`src/rtl/mul_wb_pkg.sv`:
```
// Shared types and width helpers for the multiplier writeback queue.
// Machine-width macros fall back to defaults when machine.vh is not in the build.
`ifndef M_WIDTH
`define M_WIDTH 32
`endif
`ifndef LG_ROB_ENTRIES
`define LG_ROB_ENTRIES 5
`endif
`ifndef LG_PRF_ENTRIES
`define LG_PRF_ENTRIES 6
`endif
`ifndef MUL_LAT
`define MUL_LAT 3
`endif

package mul_wb_pkg;

  localparam int DATA_W = `M_WIDTH;
  localparam int ROB_W  = `LG_ROB_ENTRIES;
  localparam int PRF_W  = `LG_PRF_ENTRIES;

  typedef struct packed {
    logic [DATA_W-1:0] data;
    logic [ROB_W-1:0]  rob_ptr;
    logic              prf_val;
    logic [PRF_W-1:0]  prf_ptr;
  } mul_wb_entry_t;

  localparam int ENTRY_W = $bits(mul_wb_entry_t);

  // Holds every op that can be in the pipe plus the buffered ones.
  function automatic int inflight_width(input int depth, input int lat);
    return $clog2(depth + lat + 2);
  endfunction

endpackage

```
`src/rtl/sync_fifo.sv`:
```
// Parametric synchronous FIFO: combinational head read, register storage
// cleared on reset, pointer/count clear without touching storage.
module sync_fifo #(
  parameter int WIDTH = 8,
  parameter int DEPTH = 4,
  localparam int PTR_W = $clog2(DEPTH),
  localparam int CNT_W = $clog2(DEPTH + 1)
) (
  input  logic             clk,
  input  logic             reset,
  input  logic             clear,
  input  logic             push,
  input  logic [WIDTH-1:0] push_data,
  input  logic             pop,
  output logic [WIDTH-1:0] pop_data,
  output logic [CNT_W-1:0] count,
  output logic             full,
  output logic             empty
);

  logic [PTR_W-1:0] head_reg;
  logic [PTR_W-1:0] tail_reg;
  logic [CNT_W-1:0] count_reg;
  logic [WIDTH-1:0] mem_reg [DEPTH];
  logic             do_push;
  logic             do_pop;

  assign empty    = (count_reg == '0);
  assign full     = (count_reg == CNT_W'(DEPTH));
  assign do_pop   = pop & ~empty;
  // A push into a full FIFO is accepted only when the head leaves this cycle.
  assign do_push  = push & (~full | do_pop);
  assign pop_data = mem_reg[head_reg];
  assign count    = count_reg;

  always_ff @(posedge clk) begin
    if (reset || clear) begin
      head_reg  <= '0;
      tail_reg  <= '0;
      count_reg <= '0;
    end else begin
      if (do_push) tail_reg <= tail_reg + PTR_W'(1);
      if (do_pop)  head_reg <= head_reg + PTR_W'(1);
      if (do_push && !do_pop)      count_reg <= count_reg + CNT_W'(1);
      else if (!do_push && do_pop) count_reg <= count_reg - CNT_W'(1);
    end
  end

  generate
    for (genvar gi = 0; gi < DEPTH; gi++) begin : g_entry
      always_ff @(posedge clk) begin
        if (reset) begin
          mem_reg[gi] <= '0;
        end else if (do_push && tail_reg == PTR_W'(gi)) begin
          mem_reg[gi] <= push_data;
        end
      end
    end
  endgenerate

endmodule

```
`src/rtl/mul_wb_queue.sv`:
```
// Buffers fixed-latency multiplier completions and drains them to the shared
// writeback port; issue credits keep the non-stallable pipe from overflowing.
`ifndef M_WIDTH
`define M_WIDTH 32
`endif
`ifndef LG_ROB_ENTRIES
`define LG_ROB_ENTRIES 5
`endif
`ifndef LG_PRF_ENTRIES
`define LG_PRF_ENTRIES 6
`endif
`ifndef MUL_LAT
`define MUL_LAT 3
`endif

module mul_wb_queue
  import mul_wb_pkg::*;
#(
  parameter int DEPTH   = 4,
  parameter int MUL_LAT = `MUL_LAT,
  parameter int W       = `M_WIDTH
) (
  input  logic                       clk,
  input  logic                       reset,
  input  logic                       flush,
  input  logic                       mul_go,
  output logic                       mul_issue_ok,
  input  logic                       mul_complete,
  input  logic [W-1:0]               mul_y,
  input  logic [`LG_ROB_ENTRIES-1:0] mul_rob_ptr,
  input  logic                       mul_prf_val,
  input  logic [`LG_PRF_ENTRIES-1:0] mul_prf_ptr,
  output logic                       wb_valid,
  input  logic                       wb_ack,
  output logic [W-1:0]               wb_data,
  output logic [`LG_ROB_ENTRIES-1:0] wb_rob_ptr,
  output logic                       wb_prf_val,
  output logic [`LG_PRF_ENTRIES-1:0] wb_prf_ptr,
  output logic                       err_overflow
);

  localparam int IF_W  = inflight_width(DEPTH, MUL_LAT);
  localparam int CNT_W = $clog2(DEPTH + 1);
  localparam int SUM_W = ((IF_W > CNT_W) ? IF_W : CNT_W) + 1;

  logic [IF_W-1:0]  inflight_reg;
  logic [IF_W-1:0]  inflight_next;
  logic [IF_W-1:0]  drop_cnt_reg;
  logic [IF_W-1:0]  drop_cnt_next;
  logic             err_reg;
  logic             err_next;
  logic [CNT_W-1:0] count;
  logic             full;
  logic             empty;
  logic             push_req;
  logic             pop_req;
  logic             overflow;
  mul_wb_entry_t    push_entry;
  mul_wb_entry_t    head_entry;

  assign inflight_next = inflight_reg + IF_W'(mul_go) - IF_W'(mul_complete);

  // Credit depends on registered state only, so a go always finds a slot
  // when its result lands MUL_LAT+1 cycles later.
  assign mul_issue_ok = (SUM_W'(count) + SUM_W'(inflight_reg)) < SUM_W'(DEPTH);

  assign push_req = mul_complete & (drop_cnt_reg == '0) & ~flush;
  assign wb_valid = ~empty;
  assign pop_req  = wb_valid & wb_ack & ~flush;
  assign overflow = push_req & full & ~pop_req;
  assign err_next = err_reg | overflow | (mul_go & ~mul_issue_ok);

  // Every op still in the pipe after a flush predates it, and completions
  // return in issue order, so counting them down discards exactly those.
  always_comb begin
    drop_cnt_next = drop_cnt_reg;
    if (flush) begin
      drop_cnt_next = inflight_next;
    end else if (mul_complete && drop_cnt_reg != '0) begin
      drop_cnt_next = drop_cnt_reg - IF_W'(1);
    end
  end

  always_ff @(posedge clk) begin
    if (reset) begin
      inflight_reg <= '0;
      drop_cnt_reg <= '0;
      err_reg      <= 1'b0;
    end else begin
      inflight_reg <= inflight_next;
      drop_cnt_reg <= drop_cnt_next;
      err_reg      <= err_next;
    end
  end

  always_comb begin
    push_entry         = '0;
    push_entry.data    = DATA_W'(mul_y);
    push_entry.rob_ptr = mul_rob_ptr;
    push_entry.prf_val = mul_prf_val;
    push_entry.prf_ptr = mul_prf_ptr;
  end

  sync_fifo #(
    .WIDTH (ENTRY_W),
    .DEPTH (DEPTH)
  ) u_fifo (
    .clk       (clk),
    .reset     (reset),
    .clear     (flush),
    .push      (push_req),
    .push_data (push_entry),
    .pop       (pop_req),
    .pop_data  (head_entry),
    .count     (count),
    .full      (full),
    .empty     (empty)
  );

  assign wb_data      = W'(head_entry.data);
  assign wb_rob_ptr   = head_entry.rob_ptr;
  assign wb_prf_val   = head_entry.prf_val;
  assign wb_prf_ptr   = head_entry.prf_ptr;
  assign err_overflow = err_reg;

endmodule

```
`config.mk`:
```
export PLATFORM = asap7
export DESIGN_NAME = mul_wb_queue
export DESIGN_NICKNAME = d
export VERILOG_FILES = /design/src/rtl/mul_wb_pkg.sv /design/src/rtl/sync_fifo.sv /design/src/rtl/mul_wb_queue.sv
export SDC_FILE = /design/constraint.sdc
export NUM_CORES = 1
export LEC_CHECK = 0
export BUFFER_PORTS_ARGS = -buffer_cell BUFx2_ASAP7_75t_R
export CAP_MARGIN = 20
export CORE_UTILIZATION = 55
export CORNER = TC
export DETAILED_ROUTE_END_ITERATION = 8
export GPL_TIMING_DRIVEN = 0
export PLACE_DENSITY = 0.85
export SETUP_SLACK_MARGIN = 15.0
export SLEW_MARGIN = 10
export SYNTH_ARGS = -nofsm -noshare
export SYNTH_HDL_FRONTEND = slang
export SYNTH_SLANG_ARGS = --single-unit
```
`constraint.sdc`:
```
# times in ps, capacitances in fF
create_clock -name clk -period 582 [get_ports clk]
set_input_delay 29.1 -clock clk [delete_from_list [all_inputs] [get_ports clk]]
set_output_delay 29.1 -clock clk [all_outputs]
set_load 10 [all_outputs]
```
**Word-level counts from Yosys, hierarchy flattened**

Memories as Yosys holds them, arrays and structs flattened. A register that Yosys moved wholly into a read port is not among the register bits.
Cells that the tools add are included.

- Logic and storage cells: 81
- Memory bits (writable): 176
- Output and inout port bits: 47
- Memories: 1
- Register bits: 16

- Magnitude comparators: 1
- Eq/ne operators: 4
- Bitwise gates (word level): 21
- $add $sub $neg: 8
- Reductions and logical operators: 16
- Mux-type cells: 24

Memory list:

| memory | depth | width | read ports | clocked after Yosys merged registers in | wr ports | line | source |
|---|---|---|---|---|---|---|---|
| u_fifo.mem_reg | 4 | 44 | 1 | 1 | 4 | sync_fifo.sv:24 | `logic [WIDTH-1:0] mem_reg [DEPTH];` |

Operators by type and width:

| cell | number |
|---|---|
| $mux 44 | 4 |
| $mux 1 | 14 |
| $and 1x1->1 | 9 |
| $mux 4 | 2 |
| $logic_and 1x1->1 | 7 |
| $or 1x1->1 | 7 |
| $mux 3 | 2 |
| $add 3x4->5 | 1 |
| $lt 5x3->1 const B | 1 |
| $not 1->1 | 5 |
| $add 2x1->2 const B | 2 |
| $add 4x1->4 | 1 |
| $eq 2x2->1 const B | 2 |
| $logic_not 4->1 | 1 |
| $mux 2 | 2 |
| $reduce_bool 2->1 | 2 |
| $reduce_bool 4->1 | 1 |
| $sub 4x1->4 | 1 |
| $sub 4x1->4 const B | 1 |
| $add 3x1->3 const B | 1 |
| $eq 3x3->1 const B | 1 |
| $logic_not 3->1 | 1 |
| $sub 3x1->3 const B | 1 |
| $eq 2x1->1 const B | 1 |
| other kinds (3) | 4 |

**Longest topological paths before layout**

Gate-level depths: netlist (run 1).

- Depth in word-level cells: 12
- Gate-level depth with buffers: 8
- Depth with buffers taken out: 7

**By module**

Synthesis (run 1) repeated with hierarchy kept, for this count alone.

- Cell total of the unflattened synthesis: 1093
- Area, all modules: 135.681 µm²

Modules (own cells, without submodules):

| module | area an instance (µm²) | cells each | sequential area each (µm²) | times used |
|---|---|---|---|---|
| sync_fifo | 127.794 | 1030 | 53.946 | 1 |
| mul_wb_queue | 7.888 | 63 | 2.624 | 1 |

**Worst setup path after synthesis (run 1)**

No wires, ideal clock.

- Path kind: reg2reg
- Start point: register drop_cnt_reg[2]
- End point: memory u_fifo.mem_reg[2][37] in the netlist's numbering
- Data arrival time: 277.3 ps
- Clock period less this slack: 294.7 ps
- Library setup time: 17.5 ps
- Slack: 287.3 ps
- Stages on the path, launching flop included: 8
- Path through: DFFHQNx1 -> AND4x1 -> NAND3x1 -> OR5x1 -> BUFx6f -> BUFx3 -> OAI21x1 -> OA21x2

RTL lines:

| item | line | source |
|---|---|---|
| start, declared | mul_wb_queue.sv:48 | `logic [IF_W-1:0] drop_cnt_reg;` |
| start signal, assigned | mul_wb_queue.sv:91 | `drop_cnt_reg <= drop_cnt_next;` |
| end, declared | sync_fifo.sv:24 |  |

==> results of run 1 <==
-- how the worst min path moves through the flow --
| stage | endpoint | slack [ps] | depth (start not counted) | startpoint |
|---|---|---|---|---|
| detailed placement | u_fifo.mem_reg[0][8] | 59 | 2 | mul_rob_ptr[1] |
| floorplan | u_fifo.mem_reg[0][0] | 36 | 1 | mul_prf_ptr[0] |
| global placement | u_fifo.mem_reg[0][41] | 58 | 2 | mul_y[29] |
| finish | u_fifo.mem_reg[0][15] | 1 | 4 | mul_y[3] |
| CTS | u_fifo.mem_reg[0][38] | 0.2 | 4 | mul_y[26] |
| global route | u_fifo.mem_reg[0][28] | 0.05 | 4 | mul_y[16] |
-- worst reg2reg max path, delay by kind of cell (launching register included) --
kind,cells,stage delay [ps]
AND/OR/NAND/NOR,4,166
flip-flops,1,68
buffers and inverters,2,65
AO/OA/AOI/OAI,1,31
-- layer usage --
layer / GRT usage / routed length [µm] / vias to the layer above
M1: - / - / 3853
M2: 0.2603 / 1065 / 5226
M3: 0.2290 / 1377 / 586
M4: 0.02451 / 266 / 73
M5: 0.02616 / 68 / 0
M6: 0 / 0 / 0
M7: 0 / 0 / -
-- report_power, final --
| part | internal (mW) | switching (mW) | total (mW) |
|---|---|---|---|
| registers | 0.420 | 0.00914 | 0.429 |
| logic | 0.0661 | 0.0915 | 0.158 |
| clock network | 0.188 | 0.150 | 0.337 |
-- through the flow --
step                      cell area, µm²  power (mW)    util  std cells  setup slack (ps)
after floorplan                    133.1      0.5560       -        990             287.3
after global placement             143.2      0.5859  0.6006       1198             265.8
after detailed placement           143.2      0.5869  0.6006       1198             263.6
after CTS                          156.8      0.9226  0.6574       1334             184.0
after global routing               158.0      0.9414  0.6626       1351             171.8
final                              158.0      0.9243  0.6626       1351             186.2
-- final cells by class --
class	instances	area [µm²]
well taps	114	3.324
clock buffers	26	5.147
plain buffers	87	8.077
repair buffers	215	15.67
flip-flops and latches	194	56.57
fillers	1179	80.47
inverters	101	4.476
clock inverters	6	0.8311
multi-input cells	608	63.95
-- timing repair --
| action | 4_1_cts | 5_1_grt |
|---|---|---|
| hold buffers | 104 | 17 |
| hold endpoints to repair | 188 | 20 |
| setup endpoints to repair | 0 | 0 |
-- cell usage in the layout (no fill, tap or decap), types with 3 or more instances in the layout --
master / synthesis / routed
OR3x1: 4 / 4
AND3x1: 9 / 9
NOR2x1: 49 / 49
OA21x2: 134 / 134
OAI21x1: 135 / 135
BUFx3: 3 / 3
BUFx4f: 9 / 12
XNOR2x2: 6 / 6
BUFx12f: 3 / 3
NAND3x1: 4 / 4
OR2x2: 4 / 4
DFFHQNx1: 194 / 194
BUFx2: 62 / 279
AO21x1: 92 / 92
XOR2x2: 4 / 4
BUFx6f: 10 / 10
OR5x1: 5 / 5
BUFx10: 0 / 18
NAND2x1: 51 / 51
INVx5: 1 / 3
INVx1: 100 / 100
AO22x1: 46 / 46
AND4x1: 5 / 5
OA211x2: 44 / 44
AND2x2: 9 / 9
-- logic make-up after synthesis --
logic type / count (synthesis) / synth area share
buffers and inverters: 188 / 0.09434
flip-flops: 194 / 0.4251
AO/OA/AOI/OAI: 453 / 0.3677
adder cells (fa/ha/maj): 2 / 0.002520
XOR/XNOR: 10 / 0.01205
AND/OR/NAND/NOR: 143 / 0.09828
==> flow_metrics.tcl, run 1 <==
set metrics [dict create \
    grt-ovfl-total 0 \
    synthToLayoutAreaGrowth_pct 18.77 \
    skew_ps 6.872 \
    cap_violations 0 \
    critPathTopFamily "buffers and inverters" \
    ys_seq_area_frac 0.4251 \
    dieArea_um2 308.1 \
    grt_pass1_wl_um 4409 \
    die_w_um 17.55 \
    async_reset_ff_frac 0 \
    ff2ff_path_depth 7 \
    max_slew_margin 0.7096 \
    avgSynthCellArea_um2 0.1344 \
    via_per_inst 7.208 \
    firstDrtPassIters 3 \
    num_vias 9738 \
    setup_viol 0 \
    fin_crit_sh 0.6801 \
    critPathMaxStageDelay_ps 50 \
    timing.fmax_ghz 2.527 \
    drtAntennaViolNets 0 \
    die_y_um 17.55 \
    cts_setup_buffers 0 \
    syn_area_um2 133.1 \
    synth_most_common_cell "DFFHQNx1" \
    routed_wl_um 2778 \
    grt_pass1_vias 9205 \
    clockRootBuffer "BUFx4" \
    io_pins 97 \
    ys_warn_count 1 \
    synth_top_area_frac 0.4251 \
    grt_max_degree 17 \
    endpoint "wb_data[17]" \
    place.port_buffers 94 \
    antenna_cells 0 \
    cts_inserted_buffers 17 \
    drc_errors 0 \
    track_usage 0.1111 \
    timing.rr.end "u_fifo.mem_reg[0][8]" \
    gp_congestion 0.5671 \
    cp-start-kind "register" \
    synth.distinct_cells 30 \
    finalMaxSlewViolations 0 \
    path_common_cell "BUFx2" \
    clkSlewWorstSetupHoldPaths_ps 20 \
    crit_chain "BUFx2 -> BUFx2 -> BUFx2 -> NAND2x1 -> OA211x2 -> AO21x1 -> BUFx2" \
    rr_startpoint "drop_cnt_reg[2]" \
    row_count 57 \
    ys_seq_elements 194 \
    status "finished clean" \
    synthFlopType "DFFHQNx1" \
    ir_drop_mv 2.167 \
    synth.largest_area_cell "DFFHQNx1" \
    endpoint_kind "output pin" \
    cellPowerDensity_nw_per_um2 5849 \
    initial_core_util 0.5579 \
    tns_ps 0 \
    critical_path_class "register to output pin" \
    min_period_ps 395.8 \
    hold_slack_ps 1.248 \
    arrival_ps 367 \
    synth_area_leaders "DFFHQNx1, OAI21x1, OA21x2, AO21x1, AO22x1" \
    crit_buf_inv 4 \
    avgRoutedWirePerCell_um 2.056 \
    cp.depth 7 \
    insertion_delay_ps 87 \
    post_cts_resize_count 0 \
    crit_path_max_fanout 10 \
    rrSetupSlack_ps 239 \
    required_ps 553 \
    drive_gt1_frac 0.4341 \
    ys_top_cells_by_count "DFFHQNx1, OAI21x1, OA21x2" \
    min_path_type "input pin to register" \
    postSynthCellCount 990 \
    drtIter0Drc 244 \
    p_leak_nw 169.3 \
    largest_register_ffs 176 \
    design.core.area_um2 238.5 \
    synth_nets 1041 \
    clockBufferDepth 2 \
    dp_hpwl_um 1914 \
    hold_viol_final 0 \
    grt_setup_unrepaired "no" \
    cts_max_level 4 \
    cp_slowest_cell "DFFHQNx1" \
    cts.sinks 194 \
    worst_pin_slew_ps 92.94 \
    num-nets-final 1275 \
    cts_tree "built" \
]
No activity file was read; power rests on OpenSTA's default activity.
==> run 2: changes to the inputs <==
Clock period 582 ps to 365 ps, I/O delays scaled along.
==> flow_metrics.tcl, run 2 (synthesis gave the netlist of run 1 again) <==
set metrics [dict create \
    drtAntennaViolNets 0 \
    synthToLayoutAreaGrowth_pct 23.56 \
    io_pins 97 \
    die_w_um 17.55 \
    critPathTopFamily "buffers and inverters" \
    die_y_um 17.55 \
    wl_m2_um 1078 \
    tns_ps 0 \
    cts_tree "built" \
    cp-start-kind "register" \
    final_cells 1418 \
    dp_hpwl_um 1914 \
    cap_violations 0 \
    firstDrtPassIters 4 \
    drtIter0Drc 206 \
    wl_m3_um 1468 \
    hold_viol_final 0 \
    setup_viol 0 \
    cts_inserted_buffers 17 \
    critPathMaxStageDelay_ps 52 \
    crit_buf_inv 4 \
    largest_register_ffs 176 \
    row_count 57 \
    worst_pin_slew_ps 93.89 \
    p_leak_nw 181.4 \
    grt-ovfl-total 0 \
    place.port_buffers 94 \
    routed_wl_um 2898 \
    grt_pass1_wl_um 4634 \
    avgRoutedWirePerCell_um 2.044 \
    num_vias 10250 \
    skew_ps 7.523 \
    gp_congestion 0.5671 \
    fin_crit_sh 0.9351 \
    drc_errors 0 \
    grt_setup_unrepaired "yes" \
    required_ps 347 \
    min_period_ps 341.3 \
    status "finished clean" \
    cp_slowest_cell "DFFHQNx1" \
    dpl.cell_count 1198 \
    min_path_type "input pin to register" \
    ir_drop_mv 3.638 \
    endpoint_kind "output pin" \
    clkSlewWorstSetupHoldPaths_ps 19 \
    grt_max_degree 17 \
    crit_chain "BUFx3 -> BUFx6f -> BUFx4f -> NOR2x1 -> AO21x1 -> AO21x1 -> BUFx3" \
    via_per_inst 7.228 \
    dieArea_um2 308.1 \
    grt_pass1_vias 9754 \
    dp_slack_ps 46.62 \
    route.m4.wl_um 273 \
    num-nets-final 1342 \
    critical_path_class "register to output pin" \
    fin_util 0.6893 \
    clockBufferDepth 2 \
    timing.fmax_ghz 2.930 \
    drive_gt1_frac 0.4640 \
    antenna_cells 0 \
    track_usage 0.1163 \
    final_common_cell "BUFx2" \
    crit_path_max_fanout 10 \
    insertion_delay_ps 88 \
    arrival_ps 323 \
    clockRootBuffer "BUFx4" \
    fin_ws_ps 23.69 \
    layout_common_cells "BUFx2, DFFHQNx1, OAI21x1" \
    max_slew_margin 0.7066 \
    cts_max_level 4 \
    power_mw 1.499 \
    finalMaxSlewViolations 0 \
    cellPowerDensity_nw_per_um2 9115 \
    design.core.area_um2 238.5 \
    initial_core_util 0.5579 \
    cts.sinks 194 \
]
[run 2: cell types whose count changed in the layout (fill, tap and decap cells not counted), sizes merged]
cell  change
BUF      +67
[run 2: report_power, final]
group          switching (mW)  leakage (nW)  total, mW  internal, mW
clock network           0.240          8.40      0.539         0.299
registers              0.0147          42.6      0.685         0.670
logic                   0.152           130      0.275         0.123
total                   0.406           181       1.50          1.09
[run 2: stage by stage]
stage | hold slack (ps) | instance area, µm²
6_report | 7.438 | 164.4
5_1_grt | 5.582 | 164.4
4_1_cts | 0.4965 | 163.4
3_5_place_dp | 47.69 | 143.2
3_3_place_gp | 47.45 | 143.2
2_1_floorplan | 25.34 | 133.1
[run 2: worst min-delay path, cell delays in order]
cell and delay (ps):
BUFx2 15, BUFx2 17, BUFx2 17, BUFx2 20
OA21x2 23
[run 2: timing repair]
item | CTS | global route
gates cloned | 0 | 0
endpoints found under the setup margin | 44 | 44
resized for setup | 28 | 53
hold buffers | 187 | 1
endpoints found under the hold margin | 193 | 1
setup buffers | 0 | 0
[run 2: area by class of cell]
type	count	area, µm²
buffer	87	8.733
clock buffer	26	5.147
clock inverter	6	0.8311
fill	1135	74.10
inverter	101	4.491
multi-input combinational	608	63.95
sequential	194	56.57
tap	114	3.324
timing repair buffer	282	21.37
[run 2: per-layer routing]
| layer | vias to the layer above | global-route usage |
|---|---|---|
| M6 | 2 | 0 |
| M4 | 91 | 0.02502 |
| M2 | 5561 | 0.2649 |
| M1 | 3987 | - |
| M7 | - | 0 |
| M5 | 4 | 0.02656 |
| M3 | 605 | 0.2472 |
[run 2: final timing paths]
path	slack, ps	start	endpoint	cells past startpoint
max	24	register	wb_prf_ptr[2]	7
min	7	mul_y[28]	u_fifo.mem_reg[1][40]	5
max reg2reg	25	drop_cnt_reg[2]	u_fifo.mem_reg[0][11]	7
min reg2reg	63	u_fifo.head_reg[0]	register	2
==> run 3: changes to the inputs <==
Settings changed: CELL_PAD_IN_SITES_DETAIL_PLACEMENT set to 0, CELL_PAD_IN_SITES_GLOBAL_PLACEMENT set to 1, CORE_UTILIZATION 55 to 48, PLACE_DENSITY 0.85 to 0.91.
==> flow_metrics.tcl, run 3 (synthesis gave the netlist of run 1 again) <==
set metrics [dict create \
    num-nets-final 1343 \
    timing.fmax_ghz 2.939 \
    min_path_type "input pin to register" \
    num_vias 9997 \
    cap_violations 0 \
    ir_drop_mv 4.340 \
    design.core.area_um2 273.0 \
    cts.sinks 194 \
    largest_register_ffs 176 \
    min_period_ps 340.2 \
    dieArea_um2 347.8 \
    synthToLayoutAreaGrowth_pct 24.45 \
    ff2ff_path_depth 7 \
    crit_path_max_fanout 10 \
    firstDrtPassIters 4 \
    finalMaxSlewViolations 0 \
    clkSlewWorstSetupHoldPaths_ps 20 \
    layout_common_cells "BUFx2, DFFHQNx1, OAI21x1" \
    worst_pin_slew_ps 94.33 \
    drtAntennaViolNets 0 \
    cts_inserted_buffers 17 \
    gp_congestion 0.5543 \
    skew_ps 7.508 \
    final_common_cell "BUFx2" \
    rrSetupSlack_ps 32 \
    antenna_cells 0 \
    row_count 61 \
    arrival_ps 322 \
    grt_pass1_wl_um 4572 \
    grt_max_degree 20 \
    clockBufferDepth 2 \
    cts_tree "built" \
    via_per_inst 7.006 \
    hold_viol_final 0 \
    cellPowerDensity_nw_per_um2 9030 \
    track_usage 0.1026 \
    p_leak_nw 182.1 \
    routed_wl_um 2889 \
    cp-start-kind "register" \
    worstHoldPathCells 5 \
    place.port_buffers 94 \
    initial_core_util 0.4874 \
    avgRoutedWirePerCell_um 2.025 \
    grt_setup_unrepaired "yes" \
    drive_gt1_frac 0.4651 \
    hold_start "mul_y[12]" \
    clockRootBuffer "BUFx4" \
    dp_hpwl_um 1960 \
    status "finished clean" \
    cts_max_level 4 \
    fin_crit_sh 0.9321 \
    insertion_delay_ps 88 \
    hold_slack_ps 6.610 \
    grt_pass1_vias 9356 \
    io_pins 97 \
    rr_startpoint "drop_cnt_reg[2]" \
    die_w_um 18.65 \
    drtIter0Drc 197 \
    grt-ovfl-total 0 \
    critical_path_class "register to output pin" \
    drc_errors 0 \
    die_y_um 18.65 \
    tns_ps 0 \
    required_ps 347 \
    timing.rr.end "u_fifo.mem_reg[0][11]" \
    endpoint_kind "output pin" \
    hold_path_end "u_fifo.mem_reg[2][24]" \
    max_slew_margin 0.7052 \
    setup_viol 0 \
]
-- run 3: changes by cell type in the layout (fill, tap and decap cells not counted), sizes merged --
cell and change:
CKINVDC +4, INV +2, BUF -5
-- run 3: layout make-up --
class | count | area [µm²]
Buffer | 87 | 8.908
Clock buffer | 20 | 4.214
Clock inverter | 12 | 2.493
Fill cell | 1402 | 107.4
Inverter | 101 | 4.505
Multi-Input combinational cell | 608 | 63.96
Sequential cell | 194 | 56.57
Tap cell | 122 | 3.558
Timing Repair Buffer | 283 | 21.40
-- run 3: metal layers --
layer  vias up  track usage  wire, µm
M7           -            0         0
M3         521       0.2118      1424
M6           0            0         0
M1        3989            -         -
M5           0      0.02180        72
M4          76      0.02243       231
M2        5411       0.2428      1159
-- run 3: worst max-delay path, cell delays in order (launching register included) --
cell and delay [ps]:
DFFHQNx1 54, BUFx3 26, BUFx6f 26, BUFx4f 31
NOR2x1 14, AO21x1 23, AO21x1 21, BUFx3 29
-- run 3: stage by stage --
| step | cells | util | area, µm² | worst slack, ps | power [mW] |
|---|---|---|---|---|---|
| 2_1_floorplan | 990 | - | 133.1 | 70.25 | 0.8864 |
| 3_3_place_gp | 1206 | 0.5255 | 143.5 | 44.52 | 0.9348 |
| 3_5_place_dp | 1206 | 0.5255 | 143.5 | 41.15 | 0.9363 |
| 4_1_cts | 1425 | 0.6033 | 164.7 | 11.16 | 1.494 |
| 5_1_grt | 1427 | 0.6066 | 165.6 | 14.09 | 1.527 |
| 6_report | 1427 | 0.6066 | 165.6 | 24.79 | 1.496 |
-- run 3: report_power, final --
group	switching, mW	internal, mW
registers	0.0147	0.669
clock network	0.270	0.267
logic	0.151	0.124
-- run 3: how the worst max path moves through the flow --
stage,startpoint,end,slack (ps),cells after the start
after CTS,register,wb_data[24],11,6
after floorplan,drop_cnt_reg[2],u_fifo.mem_reg[2][37],70,7
after detailed placement,drop_cnt_reg[2],u_fifo.mem_reg[0][33],41,6
after global routing,register,wb_data[14],14,7
after global placement,drop_cnt_reg[2],u_fifo.mem_reg[0][33],45,6
final,register,wb_data[17],25,7
-- run 3: timing repair --
item | 4_1_cts | 5_1_grt
pin swaps | 0 | 1
hold buffers | 187 | 1
endpoints found under the setup margin | 44 | 80
endpoints found under the hold margin | 193 | 1
setup buffers | 0 | 1
gates resized for setup | 54 | 32
